<file path="src/rtl/weight_rotator_ctrl.sv">
// weight_rotator_ctrl
//   Ping-pong controller for two cyclic_bram banks (A=0, B=1). One bank is
//   filled from the weight stream while the other is read cyclically
//   (0..r_max on the first pass, then r_min..r_max) for a configured number of
//   passes. Read data is re-timed into a valid/ready/last stream.
//
// Ports
//   clk, rst                     clock, asynchronous active-high reset
//   s_cfg_*                      per-tile config (r_max, r_min, repeats)
//   s_valid/s_ready/s_data/s_last  weight fill stream
//   bram_*                       control and data for both banks (bank b at bit/slice b)
//   m_valid/m_ready/m_data/m_last  re-timed output stream
module weight_rotator_ctrl #(
  parameter int unsigned R_DEPTH      = 8,
  parameter int unsigned R_DATA_WIDTH = 8,
  parameter int unsigned W_DATA_WIDTH = 8,
  parameter int unsigned LATENCY      = 3,
  parameter int unsigned R_ADDR_WIDTH = $clog2(R_DEPTH),
  parameter int unsigned REP_WIDTH    = 16
) (
  input  logic                      clk,
  input  logic                      rst,
  input  logic                      s_cfg_valid,
  output logic                      s_cfg_ready,
  input  logic [R_ADDR_WIDTH-1:0]   s_cfg_r_max,
  input  logic [R_ADDR_WIDTH-1:0]   s_cfg_r_min,
  input  logic [REP_WIDTH-1:0]      s_cfg_repeats,
  input  logic                      s_valid,
  output logic                      s_ready,
  input  logic [W_DATA_WIDTH-1:0]   s_data,
  input  logic                      s_last,
  output logic [1:0]                bram_clken,
  output logic [1:0]                bram_resetn_local,
  output logic [1:0]                bram_w_en,
  output logic [1:0]                bram_r_en,
  output logic [W_DATA_WIDTH-1:0]   bram_s_data,
  output logic [2*R_ADDR_WIDTH-1:0] bram_r_addr_max,
  output logic [2*R_ADDR_WIDTH-1:0] bram_r_addr_min,
  input  logic [2*R_DATA_WIDTH-1:0] bram_m_data,
  output logic                      m_valid,
  input  logic                      m_ready,
  output logic [R_DATA_WIDTH-1:0]   m_data,
  output logic                      m_last
);

  typedef enum logic [2:0] {
    ST_EMPTY,
    ST_FILLING,
    ST_FULL,
    ST_READING,
    ST_DRAINING
  } bank_state_t;

  bank_state_t state_q [2];
  bank_state_t state_d [2];

  logic                    wp, rp;
  logic [R_ADDR_WIDTH-1:0] rmax_q [2];
  logic [R_ADDR_WIDTH-1:0] rmin_q [2];
  logic [REP_WIDTH-1:0]    reps_q [2];

  // Shadow of the reading bank's internal address counter
  logic [R_ADDR_WIDTH-1:0] rd_addr;
  logic [REP_WIDTH-1:0]    rd_pass;

  logic [1:0]              w_en_q;
  logic [1:0]              rst_pulse;
  logic [W_DATA_WIDTH-1:0] s_data_q;

  logic [LATENCY-1:0]      pipe_valid;
  logic [LATENCY-1:0]      pipe_bank;
  logic [LATENCY-1:0]      pipe_last;

  logic adv, cfg_fire, beat_fire, rd_issue, rd_wrap, rd_last_pass, rd_final;
  logic done_fire, done_bank;

  assign m_valid   = pipe_valid[LATENCY-1];
  assign m_last    = pipe_last[LATENCY-1];
  assign done_bank = pipe_bank[LATENCY-1];
  assign adv       = m_ready | ~m_valid;

  // A bank that just finished is held off config for its reset cycle
  assign s_cfg_ready = ~rst & (state_q[wp] == ST_EMPTY) & ~rst_pulse[wp];
  assign s_ready     = (state_q[wp] == ST_FILLING);
  assign cfg_fire    = s_cfg_valid & s_cfg_ready;
  assign beat_fire   = s_valid & s_ready;

  assign rd_issue     = (state_q[rp] == ST_READING) & adv;
  assign rd_wrap      = (rd_addr == rmax_q[rp]);
  assign rd_last_pass = ({1'b0, rd_pass} + (REP_WIDTH+1)'(1)) >= {1'b0, reps_q[rp]};
  assign rd_final     = rd_issue & rd_wrap & rd_last_pass;

  assign done_fire = m_valid & m_ready & m_last;

  always_comb begin
    for (int unsigned b = 0; b < 2; b++) begin
      state_d[b] = state_q[b];
      unique case (state_q[b])
        ST_EMPTY:    if (cfg_fire && wp == 1'(b)) state_d[b] = ST_FILLING;
        ST_FILLING:  if (beat_fire && s_last && wp == 1'(b)) state_d[b] = ST_FULL;
        // Also start when the other bank issues its final read, so the
        // hand-over between tiles has no bubble
        ST_FULL:     if (rp == 1'(b) || rd_final) state_d[b] = ST_READING;
        ST_READING:  if (rd_final && rp == 1'(b)) state_d[b] = ST_DRAINING;
        ST_DRAINING: if (done_fire && done_bank == 1'(b)) state_d[b] = ST_EMPTY;
        default:     state_d[b] = ST_EMPTY;
      endcase
    end
  end

  always_ff @(posedge clk or posedge rst) begin
    if (rst) begin
      for (int unsigned b = 0; b < 2; b++) begin
        state_q[b] <= ST_EMPTY;
        rmax_q[b]  <= '0;
        rmin_q[b]  <= '0;
        reps_q[b]  <= '0;
      end
      wp         <= 1'b0;
      rp         <= 1'b0;
      rd_addr    <= '0;
      rd_pass    <= '0;
      w_en_q     <= '0;
      rst_pulse  <= '0;
      s_data_q   <= '0;
      pipe_valid <= '0;
      pipe_bank  <= '0;
      pipe_last  <= '0;
    end else begin
      state_q <= state_d;

      if (cfg_fire) begin
        rmax_q[wp] <= s_cfg_r_max;
        rmin_q[wp] <= s_cfg_r_min;
        reps_q[wp] <= s_cfg_repeats;
      end

      w_en_q <= beat_fire ? (2'b01 << wp) : 2'b00;
      if (beat_fire) begin
        s_data_q <= s_data;
        if (s_last) wp <= ~wp;
      end

      if (rd_issue) begin
        if (rd_final) begin
          rd_addr <= '0;
          rd_pass <= '0;
          rp      <= ~rp;
        end else if (rd_wrap) begin
          rd_addr <= rmin_q[rp];
          rd_pass <= rd_pass + REP_WIDTH'(1);
        end else begin
          rd_addr <= rd_addr + R_ADDR_WIDTH'(1);
        end
      end

      // Tag pipeline moves in lock-step with the BRAM read pipeline (same clken)
      if (adv) begin
        pipe_valid[0] <= rd_issue;
        pipe_bank[0]  <= rp;
        pipe_last[0]  <= rd_final;
        for (int unsigned i = 1; i < LATENCY; i++) begin
          pipe_valid[i] <= pipe_valid[i-1];
          pipe_bank[i]  <= pipe_bank[i-1];
          pipe_last[i]  <= pipe_last[i-1];
        end
      end

      rst_pulse <= done_fire ? (2'b01 << done_bank) : 2'b00;
    end
  end

  always_comb begin
    bram_clken = '1;
    bram_r_en  = '0;
    for (int unsigned b = 0; b < 2; b++) begin
      // Banks with reads in flight must stall with the output pipeline
      if (state_q[b] == ST_READING || state_q[b] == ST_DRAINING) bram_clken[b] = adv;
      if (rd_issue && rp == 1'(b)) bram_r_en[b] = 1'b1;
    end
  end

  assign bram_w_en         = w_en_q;
  assign bram_s_data       = s_data_q;
  assign bram_resetn_local = rst ? 2'b00 : ~rst_pulse;
  assign bram_r_addr_max   = {rmax_q[1], rmax_q[0]};
  assign bram_r_addr_min   = {rmin_q[1], rmin_q[0]};

  assign m_data = !m_valid ? '0
                : (done_bank ? bram_m_data[2*R_DATA_WIDTH-1:R_DATA_WIDTH]
                             : bram_m_data[R_DATA_WIDTH-1:0]);

endmodule
</file>
<file path="config.mk">
export PLATFORM = asap7
export DESIGN_NAME = weight_rotator_ctrl
export DESIGN_NICKNAME = d
export VERILOG_FILES = /design/src/rtl/weight_rotator_ctrl.sv
export SDC_FILE = /design/constraint.sdc
export NUM_CORES = 1
export LEC_CHECK = 0
export BUFFER_PORTS_ARGS = -buffer_cell BUFx2_ASAP7_75t_R
export CELL_PAD_IN_SITES_DETAIL_PLACEMENT = 1
export CELL_PAD_IN_SITES_GLOBAL_PLACEMENT = 1
export CORE_MARGIN = 1.5
export CORE_UTILIZATION = 42
export CORNER = WC
export DETAILED_ROUTE_END_ITERATION = 10
export PLACE_DENSITY_LB_ADDON = 0.08
export SLEW_MARGIN = 0
export SYNTH_ARGS = -nofsm -noshare
export SYNTH_HDL_FRONTEND = slang
export SYNTH_SLANG_ARGS = --single-unit
</file>
<file path="constraint.sdc">
# times in ps, capacitances in fF
create_clock -name clk -period 1015 [get_ports clk]
set_input_delay 203 -clock clk [delete_from_list [all_inputs] [get_ports clk]]
set_output_delay 203 -clock clk [all_outputs]
set_load 2 [all_outputs]
</file>
Word level (Yosys, flattened, before mapping)

Cells that the tools add are included.

Add/sub/neg operators: 3
Order comparisons: 5
Equal/unequal tests: 21
Shift-type cells: 2
Muxes and demuxes: 49
Bitwise gates (word level): 19
Reduce and logical (&&, ||, !) cells: 25

Operators by type and width:

| operator                                                         | count |
|---|---|
| 16-bit 2-to-1 mux                                                | 6 |
| 3-bit 2-to-1 mux                                                 | 25 |
| 32-bit bitwise mux                                               | 1 |
| 3-bit case mux with 5 select lines                               | 2 |
| 2-bit inequality test (second input constant)                    | 10 |
| 16-bit by 1-bit adder with 17-bit output (second input constant) | 1 |
| 17-bit by 16-bit greater-or-equal comparator with 1-bit output   | 1 |
| 16-bit by 1-bit adder with 16-bit output (second input constant) | 1 |
| 16-bit demux with 1-bit select                                   | 1 |
| 8-bit 2-to-1 mux                                                 | 2 |
| 3-bit by 2-bit == test with 1-bit output (second input constant) | 5 |
| 6-bit bitwise mux                                                | 2 |
| 1-bit logical AND                                                | 12 |
| 5-bit AND reduction                                              | 2 |
| 1-bit bitwise AND                                                | 9 |
| 3-bit by 1-bit == test with 1-bit output (second input constant) | 3 |
| 3-bit zero test                                                  | 3 |
| 3-bit == test (second input constant)                            | 2 |
| 1-bit 2-to-1 mux                                                 | 6 |
| 2-bit 2-to-1 mux                                                 | 3 |
| 1-bit inverter                                                   | 6 |
| 2-bit AND reduction                                              | 3 |
| 2-bit greater-or-equal comparator (second input constant)        | 2 |
| 1-bit logical OR                                                 | 4 |
| other kinds (10)                                                 | 12 |

Flip-flop bits (word level): 92
Output and inout bits: 40
Word-level logic and storage cells: 142

Depth between registers and ports, before layout

Gate-level depths: netlist (run 1).

Word-level depth: 11
Mapped depth: 15
Depth with buffers taken out: 10

Worst setup path before layout (run 1)

No wires, ideal clock.

Path kind: in2reg
Start: in rst
End: reg state_q[0] (netlist bit)
Setup time: 32.5 ps
Data arrival time: 1056.9 ps
Slack: -74.4 ps
Stages: 9
Buffers on the path: 2
Cells stage by stage: INVx1 -> OA211x2 -> BUFx2 -> NAND3x1 -> OA211x2 -> INVx1 -> OA211x2 -> OA211x2 -> BUFx6f

Cells in the longest elaborated chain, start to end: 7

RTL lines:

| item                                   | RTL line | source |
|---|---|---|
| start, declared                        | 22       | `input logic rst,` |
| 1-bit inverter                         | 83       | `assign s_cfg_ready = ~rst & (state_q[wp] == ST_EMPTY) & ~rst_pulse[wp];` |
| 1-bit bitwise AND (2 in a row)         | 83       |  |
| via s_cfg_ready                        | 24       | `output logic s_cfg_ready,` |
| 1-bit bitwise AND                      | 85       | `assign cfg_fire = s_cfg_valid & s_cfg_ready;` |
| 1-bit logical AND                      | 99       | `ST_EMPTY: if (cfg_fire && wp == 1'(b)) state_d[b] = ST_FILLING;` |
| 2-bit inequality test (no source line) | --       |  |
| 5-bit AND reduction (no source line)   | --       |  |
| end signal, assigned                   | 130      | `state_q <= state_d;` |
| end, declared                          | 54       | `bank_state_t state_q [2];` |

The timed path passes the listed nets, and every way through them passes these cells.
A chain may end at the register's enable or synchronous reset.

Worst setup path in the final report (run 1)

Start: reg rd_pass[0]
End: reg rd_pass[10]

Cells in the longest elaborated chain, start to end: 5
Elaborated cells on any way between the ends: 8

RTL lines:

| item                                                           | RTL line | source |
|---|---|---|
| start, declared                                                | 64       | `logic [REP_WIDTH-1:0] rd_pass;` |
| start signal, assigned                                         | 151      | `rd_pass <= rd_pass + REP_WIDTH'(1);` |
| 16-bit by 1-bit adder with 17-bit output                       | 90       | `assign rd_last_pass = ({1'b0, rd_pass} + (REP_WIDTH+1)'(1)) >= {1'b0, reps_q[rp]};` |
| 17-bit by 16-bit greater-or-equal comparator with 1-bit output | 90       |  |
| 1-bit bitwise AND                                              | 91       | `assign rd_final = rd_issue & rd_wrap & rd_last_pass;` |
| 2-bit nonzero test (no source line)                            | --       |  |
| 2-bit AND reduction (no source line)                           | --       |  |

Parallel ways exist; a longest one is shown, timed or not. The select of a mux whose other input is x is not followed.

==> results.md, run 1 <==
* Status: finished, final reports clean
* CP required at 1077 ps
* Least-Margin Pin Slew at 228 ps
* Area leader, netlist: DFFASRHQNx1
* Yosys reg bits at 92
* CP cell instances: OR5x1, OR5x1, OR5x1, XOR2x2, AO22x1, OR3x1, OA211x2, OAI21x1, BUFx2, OR4x1, OAI21x1
* Clk slew on worst S/H paths at 42 ps
* Final Hold Viols at 0
* R2R depth at 11
* Top cell type's share of synthesized area at 41.9%
* CTS buffer count at 9
* R2R Path End: rd_pass[10]
* I/O Buffers at 91
* Most used cell along the critical path: OR5x1
* CTS root buf: BUFx4
* GP Congestion at 0.553
* Synth warn at 1
* Worst Hold End: pipe_valid[2]
* Pleak at 1000 nW
* Compound-gate portion of the synthesized area at 24.8%
* Synthesized area at 83.3 sq um
* Hold Crit Class: reg2reg
* Area after DPL at 94.3 sq um
* Library cells used by synthesis at 38
* Worst-skew pair later-pin latency at 97 ps
* # setup viols final at 0
* # fillers at 1346
* Via count at 5915
* Largest net degree at the start of global routing at 46
* Vias in the first global route at 5849
* Worst-path fanout max at 14
* Remaining antenna violation count at 0
* WL per Instance at 2.10 microns
* Clock tree buffer depth at 2
* VDD IR-drop max at 0.000884 V
* Post-CTS Resized at 0
* CTS tree: done
* Net Switching at 134 uW
* H-tree depth at 3
* Hold Startpoint: pipe_valid[1]
* Design area at 95.8 sq um
* Area growth syn-to-layout at 15.0%
* GR Util All Layers at 7.82%
* Via/cell ratio at 6.83
* Hold path depth at 1
* Reg2reg setup slack at 124 ps
* Reg-to-reg startpoint: rd_pass[0]
* Sequential power share at 41.1%
* Final Skew at 8.63 ps
* Residual DRC at 0
* Max Slew Vio Count at 0
* Commonest non-fill, non-tap cell in the layout: BUFx2
* Wire length on M4 at 140 microns
* CORE AREA at 193 sq um
* Critical Path Start Type: flop
* M2 Routed Length at 761 microns
* Height of the die at 17.1 microns
* Adder and majority gate portion of the synthesized area at 0.315%
* Diode count at 0
* RSZ-0062 raised after global routing: no
* Number of max-cap violations at 0
* Setup Crit Path Kind: reg2reg
* Worst setup EP type: flop
* Post-Syn Area per Cell at 0.139 sq um
* Async set or reset register ratio after synthesis at 100%
* Num rows at 51
* First-pass GRT wire length at 2960 microns
* Main combinational cell family by area after synthesis: compound AO/OA/AOI/OAI gates
* XOR/XNOR share of the synthesized area at 3.66%
* Peak Freq at 1.12 GHz
* Slowest stage cell, crit path: DFFASRHQNx1
* CTS sink cnt at 92
* Critical path arrival at 953 ps
* # IOs at 92
* GR Overflow Total at 0
* Dominant cells by area after synthesis: DFFASRHQNx1 (42%), OA21x2 (8.8%), NAND2x1 (7.5%), AND2x2 (5.3%), AO21x1 (4.5%)
* Post-DP HPWL at 1380 microns
* Drt pass-1 iters at 4
* Slew Limit Headroom at 28.8%
* Post-CTS Setup Bufs at 0
* Clock power share at 13.3%
* Final #Nets at 812
* Setup TNS at 0 ps
* Register area share after synthesis at 41.9%
* Final worst path period need at 891 ps
* Pwr Density at 3720 nW/um^2
* Post-synth top flop: DFFASRHQNx1
* Die W at 17.1 microns
* # hold bufs at CTS at 0
* Drt total wl at 1820 microns
* Period utilization at 87.8%
* Internal cell power at 221 uW
* DR iter-0 viols at 151
* Switch share at 37.7%
* Critical path's largest stage delay at 139 ps
* Die ar. at 292 sq um
* Simple-gate share of the synthesized area at 22.4%
* Initial Utilization at 43.1%
* WL M3 at 879 microns
* Comb pwr share at 45.6%
* Mapped Cells at 599
* Share of cells above drive strength 1 at 37.7%
* Commonest cells after routing, fill and taps aside: BUFx2 (98), DFFASRHQNx1 (92), TIEHIx1 (92)
## power groups by stage
stage               registers (mW)  logic, mW  clock network (mW)
floorplan                    0.137      0.150                   0
detailed placement           0.149      0.163                   0
CTS                          0.147      0.163              0.0484
finish                       0.146      0.162              0.0473
global route                 0.149      0.171              0.0509
global placement             0.148      0.161                   0
## metal layers
metal / part of all wire [%] / GRT usage [%] / vias to the layer above
M7: 0 / 0 / -
M6: 0 / 0 / 0
M5: 1.9 / 1.95 / 0
M4: 7.7 / 2.39 / 42
M3: 48 / 15.8 / 258
M2: 42 / 18.0 / 3366
M1: - / - / 2249
## worst max-delay path by stage
stage / start / to / slack (ps)
global placement: rd_pass[0] / rd_pass[10] / 147
detailed placement: rd_pass[0] / rd_pass[10] / 130
CTS: rd_pass[0] / rd_pass[10] / 126
global route: rd_pass[0] / rd_pass[13] / 100
finish: rd_pass[0] / rd_pass[10] / 124
floorplan: rst / state_q[3] / 174
## flip-flops by register name (all words and copies together), names as in the netlist
name	flops
reps_q	32
rd_pass	16
bram_s_data	8
bram_r_addr_max	6
bram_r_addr_min	6
state_q	6
pipe_bank	3
pipe_last	3
pipe_valid	3
rd_addr	3
bram_w_en	2
rst_pulse	2
rp	1
wp	1
## kinds of logic (layout without fill, tap and decap cells)
logic type	after synthesis	count (layout)
simple gates	205	205
flops	92	92
buf+inv	93	167
fa+ha+maj	2	2
other cells	1	92
compound gates	187	187
xor+xnor	19	19
## critical path, delay by kind of cell (launching register included)
| kind | cells | cell delay, ps |
|---|---|---|
| simple gates | 5 | 455 |
| flops | 1 | 139 |
| compound gates | 4 | 131 |
| buf+inv | 1 | 66 |
| xor+xnor | 1 | 63 |
## per-stage QoR
step | std cells | setup slack, ps | hold slack [ps] | power, mW | utilization [%]
4_1_cts | 866 | 126 | 79.5 | 0.358 | 49.6
2_1_floorplan | 690 | 174 | 77.1 | 0.287 | -
3_3_place_gp | 851 | 147 | 78.6 | 0.309 | 48.8
5_1_grt | 866 | 100 | 82.7 | 0.371 | 49.6
6_report | 866 | 124 | 78.9 | 0.356 | 49.6
3_5_place_dp | 851 | 130 | 80.1 | 0.312 | 48.8
## layout make-up
type	instances	area (sq um)	area share, %
clock buffer	10	1.12	1.17
clock inverter	5	0.437	0.456
inverter	52	2.33	2.43
multi-input combinational	413	42.7	44.5
sequential	92	34.9	36.4
tap	102	2.97	3.10
tie	92	4.02	4.20
timing repair buffer	100	7.38	7.70
## synthesized netlist by cell type (10+ instances only)
library cell,number
OA21x2,72
AOI21x1,18
XNOR2x2,14
DFFASRHQNx1,92
OAI21x1,11
AND2x2,50
OAI22x1,10
INVx1,52
OR3x1,18
AND3x1,13
BUFx2,33
AO21x1,43
NOR2x1,19
NAND2x1,71
OA211x2,10
OR2x2,12
Note: power is estimated with default switching activity, not from simulation.
==> run 2: changes to the inputs <==
--- a/config.mk
+++ b/config.mk
@@ -8,11 +8,11 @@
 export BUFFER_PORTS_ARGS = -buffer_cell BUFx2_ASAP7_75t_R
 export CELL_PAD_IN_SITES_DETAIL_PLACEMENT = 1
 export CELL_PAD_IN_SITES_GLOBAL_PLACEMENT = 1
-export CORE_MARGIN = 1.5
 export CORE_UTILIZATION = 42
 export CORNER = WC
 export DETAILED_ROUTE_END_ITERATION = 10
 export PLACE_DENSITY_LB_ADDON = 0.08
+export REMOVE_ABC_BUFFERS = 1
 export SLEW_MARGIN = 0
 export SYNTH_ARGS = -nofsm -noshare
 export SYNTH_HDL_FRONTEND = slang
==> results.md, run 2 (synthesis gave the netlist of run 1 again) <==
* Period utilization at 85.9% (-1.8 points)
* Post-CTS Resized at 0 (unchanged)
* M2 Routed Length at 718 microns (-5.7%)
* CP delay by family, top: simple AND/OR/NAND/NOR gates
* Status: finished, final reports clean
* GP Congestion at 0.546 (-1.2%)
* Hold WS at 78.4 ps (-0.540 ps)
* Most used cell along the critical path: OR5x1
* I/O Buffers at 91 (unchanged)
* Net Switching at 132 uW (-1.4%)
* Hold Crit Class: reg2reg
* WL M3 at 860 microns (-2.2%)
* Clock power share at 13.5% (+0.2 points)
* Final Skew at 7.45 ps (-1.18 ps)
* CTS tree: done
* Via/cell ratio at 6.70 (-1.9%)
* Max Slew Vio Count at 0 (unchanged)
* Largest net degree at the start of global routing at 60 (+30%)
* GR Overflow Total at 0 (unchanged)
* Number of max-cap violations at 0 (unchanged)
* Clock tree buffer depth at 2 (unchanged)
* Remaining antenna violation count at 0 (unchanged)
* Commonest non-fill, non-tap cell in the layout: BUFx2
* CTS sink cnt at 92 (unchanged)
* Hold Startpoint: pipe_valid[1]
* Internal cell power at 221 uW (+0.20%)
* Initial Utilization at 43.1% (unchanged)
* Post-DP HPWL at 1250 microns (-9.3%)
* RSZ-0062 raised after global routing: no
* Total power at 355 uW (-0.41%)
* VDD IR-drop max at 0.00107 V (+21%)
* Final Hold Viols at 0 (unchanged)
* # setup viols final at 0 (unchanged)
* Drt total wl at 1720 microns (-5.5%)
* Worst setup EP type: flop
* Switch share at 37.3% (-0.38 points)
* Die ar. at 259 sq um (-11%)
* Pwr Density at 3700 nW/um^2 (-0.38%)
* CORE AREA at 193 sq um (unchanged)
* Wire length on M4 at 96 microns (-31%)
* Comb pwr share at 45.2% (-0.4 points)
* Flip-flop count of the largest register after layout at 32 (unchanged)
* Final worst slack at 143 ps (+18.7 ps)
* H-tree depth at 3 (unchanged)
* Reg2reg setup slack at 143 ps (+19 ps)
* WL per Instance at 1.98 microns (-5.5%)
* CP cell instances: OR5x1, OR5x1, OR5x1, XOR2x2, AO22x1, OR3x1, OA211x2, OAI21x1, BUFx2, OR4x1, OAI21x1
* Crit. Startpoint: rd_pass[3]
* Share of cells above drive strength 1 at 37.7% (unchanged)
* Vias in the first global route at 5689 (-2.7%)
* CTS buffer count at 9 (unchanged)
* Critical Path Start Type: flop
* Top reg by flops: reps_q
* Commonest cells after routing, fill and taps aside: BUFx2 (97), DFFASRHQNx1 (92), TIEHIx1 (92)
* DR iter-0 viols at 173 (+15%)
* Critical path arrival at 934 ps (-19 ps)
* Final #Nets at 811 (-0.12%)
* Pleak at 1000 nW (-0.12%)
* Reg-to-reg startpoint: rd_pass[3]
* WP buf/inv at 1 (unchanged)
* Via count at 5801 (-1.9%)
* Final worst path period need at 872 ps (-18.7 ps)
* Sequential power share at 41.4% (+0.3 points)
* Critical path's largest stage delay at 144 ps (+5 ps)
* Worst-path fanout max at 11 (-3)
* CP required at 1077 ps (about the same)
* Drt pass-1 iters at 4 (unchanged)
* Die W at 16.1 microns (-5.9%)
* Worst-skew pair later-pin latency at 96 ps (about the same)
* Clk slew on worst S/H paths at 41 ps (about the same)
* First-pass GRT wire length at 2820 microns (-4.8%)
* Peak Freq at 1.15 GHz (+2.1%)
* Area growth syn-to-layout at 15.0% (about the same)
* Least-Margin Pin Slew at 229 ps (+1.31 ps)
* Height of the die at 16.1 microns (-5.9%)
* Setup Crit Path Kind: reg2reg
* Diode count at 0 (unchanged)
* # hold bufs at CTS at 0 (unchanged)
* CTS root buf: BUFx4
* Slowest stage cell, crit path: DFFASRHQNx1
* Num rows at 51 (unchanged)
* GR Util All Layers at 8.15% (+0.33 points)
* Residual DRC at 0 (unchanged)
* Post-CTS Setup Bufs at 0 (unchanged)
* Slew Limit Headroom at 28.4% (-0.41 points)
* Pre-CTS worst setup slack at 147 ps (+17.4 ps)
* # IOs at 92 (unchanged)
[run 2: power groups by stage]
stage | Combinational [mW] | Sequential [mW] | Clock, mW
after floorplan | 0.131 | 0.146 | 0
after global placement | 0.158 | 0.149 | 0
after detailed placement | 0.161 | 0.149 | 0
after CTS | 0.162 | 0.147 | 0.0494
after global routing | 0.169 | 0.149 | 0.0518
final | 0.160 | 0.147 | 0.0477
[run 2: area by class of cell]
class                           instances  area (sq um)
Clock buffer                           11          1.20
Clock inverter                          5         0.423
Fill cell                            1359          97.5
Inverter                               52          2.33
Multi-Input combinational cell        413          42.7
Sequential cell                        92          34.9
Tap cell                              102          2.97
Tie cell                               92          4.02
Timing Repair Buffer                   99          7.29
[run 2: worst paths after layout]
kind	cells past startpoint	endpoint
worst max-delay path	11	rd_pass[9]
worst min-delay path	1	pipe_valid[2]
worst max register to register	11	rd_pass[9]
worst min register to register	1	pipe_valid[2]
max in group asynchronous	3	rd_addr[0]
min in group asynchronous	2	bram_s_data[0]
[run 2: metrics by stage]
stage               util (%)  area [sq um]  instances  setup TNS [ps]
finish                  49.5          95.8        866               0
global route            49.5          95.8        866               0
CTS                     49.5          95.8        866               0
detailed placement      48.7          94.2        850               0
global placement        48.7          94.2        850               0
floorplan                  -          83.8        649           -6220
[run 2: per-layer routing]
layer / track usage, % / vias to the layer above / part of all wire, %
M7: 0 / - / 0
M6: 0 / 0 / 0
M5: 2.22 / 0 / 2.4
M4: 1.64 / 42 / 5.6
M3: 16.6 / 215 / 50
M2: 19.2 / 3296 / 42
M1: - / 2248 / -
==> run 3: changes to the inputs <==
--- a/config.mk
+++ b/config.mk
@@ -11,6 +11,7 @@
 export CORE_UTILIZATION = 42
 export CORNER = WC
 export DETAILED_ROUTE_END_ITERATION = 10
+export GPL_TIMING_DRIVEN = 0
 export PLACE_DENSITY_LB_ADDON = 0.08
 export REMOVE_ABC_BUFFERS = 1
 export SLEW_MARGIN = 0
==> results.md, run 3 (synthesis gave the netlist of run 1 again) <==
* Status: finished, final reports clean
* Final #Nets at 819 (+0.99%)
* Clk slew on worst S/H paths at 39 ps (-2 ps)
* Commonest cells after routing, fill and taps aside: DFFASRHQNx1 (92), TIEHIx1 (92), BUFx2 (91)
* Reg-to-reg startpoint: rd_pass[3]
* Critical path arrival at 1031 ps (+97 ps)
* Die ar. at 259 sq um (unchanged)
* Drt pass-1 iters at 3 (-1)
* Final worst slack at 53.2 ps (-89.5 ps)
* Worst Hold End: pipe_valid[2]
* Sequential power share at 41.6% (+0.2 points)
* Worst setup EP type: flop
* # IOs at 92 (unchanged)
* RSZ-0062 raised after global routing: no
* Height of the die at 16.1 microns (unchanged)
* Drt total wl at 1710 microns (-0.64%)
* CORE AREA at 193 sq um (unchanged)
* R2R Path End: rp
* WL per Instance at 1.96 microns (-1.3%)
* First-pass GRT wire length at 2800 microns (-0.43%)
* Period utilization at 94.8% (+8.8 points)
* Peak Freq at 1.04 GHz (-9.3%)
* Max Slew Vio Count at 0 (unchanged)
* Setup Crit Path Kind: reg2reg
* Via/cell ratio at 6.77 (+1.1%)
* Final worst path period need at 962 ps (+89.5 ps)
* Hold Startpoint: pipe_valid[1]
* I/O Buffers at 91 (unchanged)
* Residual DRC at 0 (unchanged)
* Num rows at 51 (unchanged)
* Initial Utilization at 43.1% (unchanged)
* CTS sink cnt at 92 (unchanged)
* Top reg by flops: reps_q
* # hold bufs at CTS at 0 (unchanged)
* Post-CTS Resized at 0 (unchanged)
* Final Hold Viols at 0 (unchanged)
* GR Overflow Total at 0 (unchanged)
* Clock power share at 12.8% (-0.7 points)
* Hold Crit Class: reg2reg
* R2R depth at 10 (-1)
* Critical Path Start Type: flop
* Slew Limit Headroom at 29.9% (+1.6 points)
* Comb pwr share at 45.6% (+0.4 points)
* Least-Margin Pin Slew at 224 ps (-4.97 ps)
* Final std cells w/o fill at 872 (+0.69%)
* Pleak at 1070 nW (+6.5%)
* Worst-path fanout max at 17 (+6)
* CP required at 1084 ps (+7 ps)
* Number of max-cap violations at 0 (unchanged)
* Final Skew at 6.92 ps (-0.528 ps)
* Switch share at 37.1% (-0.22 points)
* Pwr Density at 3610 nW/um^2 (-2.5%)
* Post-placement cell count at 858 (+0.94%)
* VDD IR-drop max at 0.000997 V (-6.8%)
* GP Congestion at 0.534 (-2.1%)
* CTS buffer count at 9 (unchanged)
* Post-CTS Setup Bufs at 0 (unchanged)
* Clock tree buffer depth at 2 (unchanged)
* Largest net degree at the start of global routing at 37 (-38%)
* CTS root buf: BUFx4
* Die W at 16.1 microns (unchanged)
* Diode count at 0 (unchanged)
* CTS tree: done
* Reg2reg setup slack at 53 ps (-90 ps)
* Pre-CTS worst setup slack at 59.7 ps (-87.8 ps)
* # setup viols final at 0 (unchanged)
* Remaining antenna violation count at 0 (unchanged)
* Flip-flop count of the largest register after layout at 32 (unchanged)
* Area growth syn-to-layout at 17.3%
* Share of cells above drive strength 1 at 38.2% (+0.49 points)
* GR Util All Layers at 8.09% (-0.060 points)
* Worst-skew pair later-pin latency at 96 ps (about the same)
* Internal cell power at 221 uW (-0.27%)
* Via count at 5903 (+1.8%)
* DR iter-0 viols at 65 (-62%)
* Total power at 353 uW (-0.58%)
* Net Switching at 131 uW (-1.2%)
* Vias in the first global route at 5754 (+1.1%)
* H-tree depth at 3 (unchanged)
* Post-DP HPWL at 1290 microns (+3.5%)
* Hold path depth at 1 (unchanged)
[run 3: how the worst max path moves through the flow]
stage	startpoint	slack (ps)	endpoint
detailed placement	rd_pass[3]	60	rp
floorplan	rst	-261	state_q[3]
global placement	rst	-505	state_q[3]
finish	rd_pass[3]	53	rp
global route	rd_pass[3]	26	rp
CTS	rd_pass[3]	55	rp
[run 3: worst max-delay path, stage by stage, from the launching register on]
cell         delay, ps
DFFASRHQNx1        144
OR5x1              125
OR5x1              122
OR5x1              111
XOR2x2              52
AO22x1              40
OR3x1               53
OR3x1               52
OAI21x1            107
NAND2x2             66
XNOR2x2             58
[run 3: layer usage]
layer | routed length, microns | GRT usage (%) | vias to the layer above
M1 | - | - | 2262
M2 | 722 | 18.9 | 3392
M3 | 853 | 16.6 | 203
M4 | 83 | 1.55 | 46
M5 | 46 | 2.36 | 0
M6 | 0 | 0 | 0
M7 | 0 | 0 | -
[run 3: per-stage QoR]
step                      TNS (ps)  hold slack, ps  util, %  instance area, sq um
after floorplan              -6220            77.1        -                  83.8
after global placement      -20205            78.1     48.3                  93.5
after detailed placement         0            81.9     49.8                  96.3
after CTS                        0            77.8     50.5                  97.7
after global routing             0            81.6     50.5                  97.7
final                            0            77.1     50.5                  97.7
[run 3: area by class of cell]
type / instances / area, sq um
fill: 1335 / 95.6
multi-input combinational: 413 / 42.7
sequential: 92 / 34.9
timing repair buffer: 107 / 9.37
tie: 92 / 4.02
tap: 102 / 2.97
inverter: 52 / 2.33
clock buffer: 10 / 1.12
clock inverter: 4 / 0.306
[run 3: power groups by stage]
stage               Combinational, mW  Clock [mW]  Sequential [mW]
global placement                0.157           0            0.150
floorplan                       0.131           0            0.146
global route                    0.169      0.0489            0.149
detailed placement              0.161           0            0.150
CTS                             0.162      0.0464            0.147
finish                          0.161      0.0452            0.147
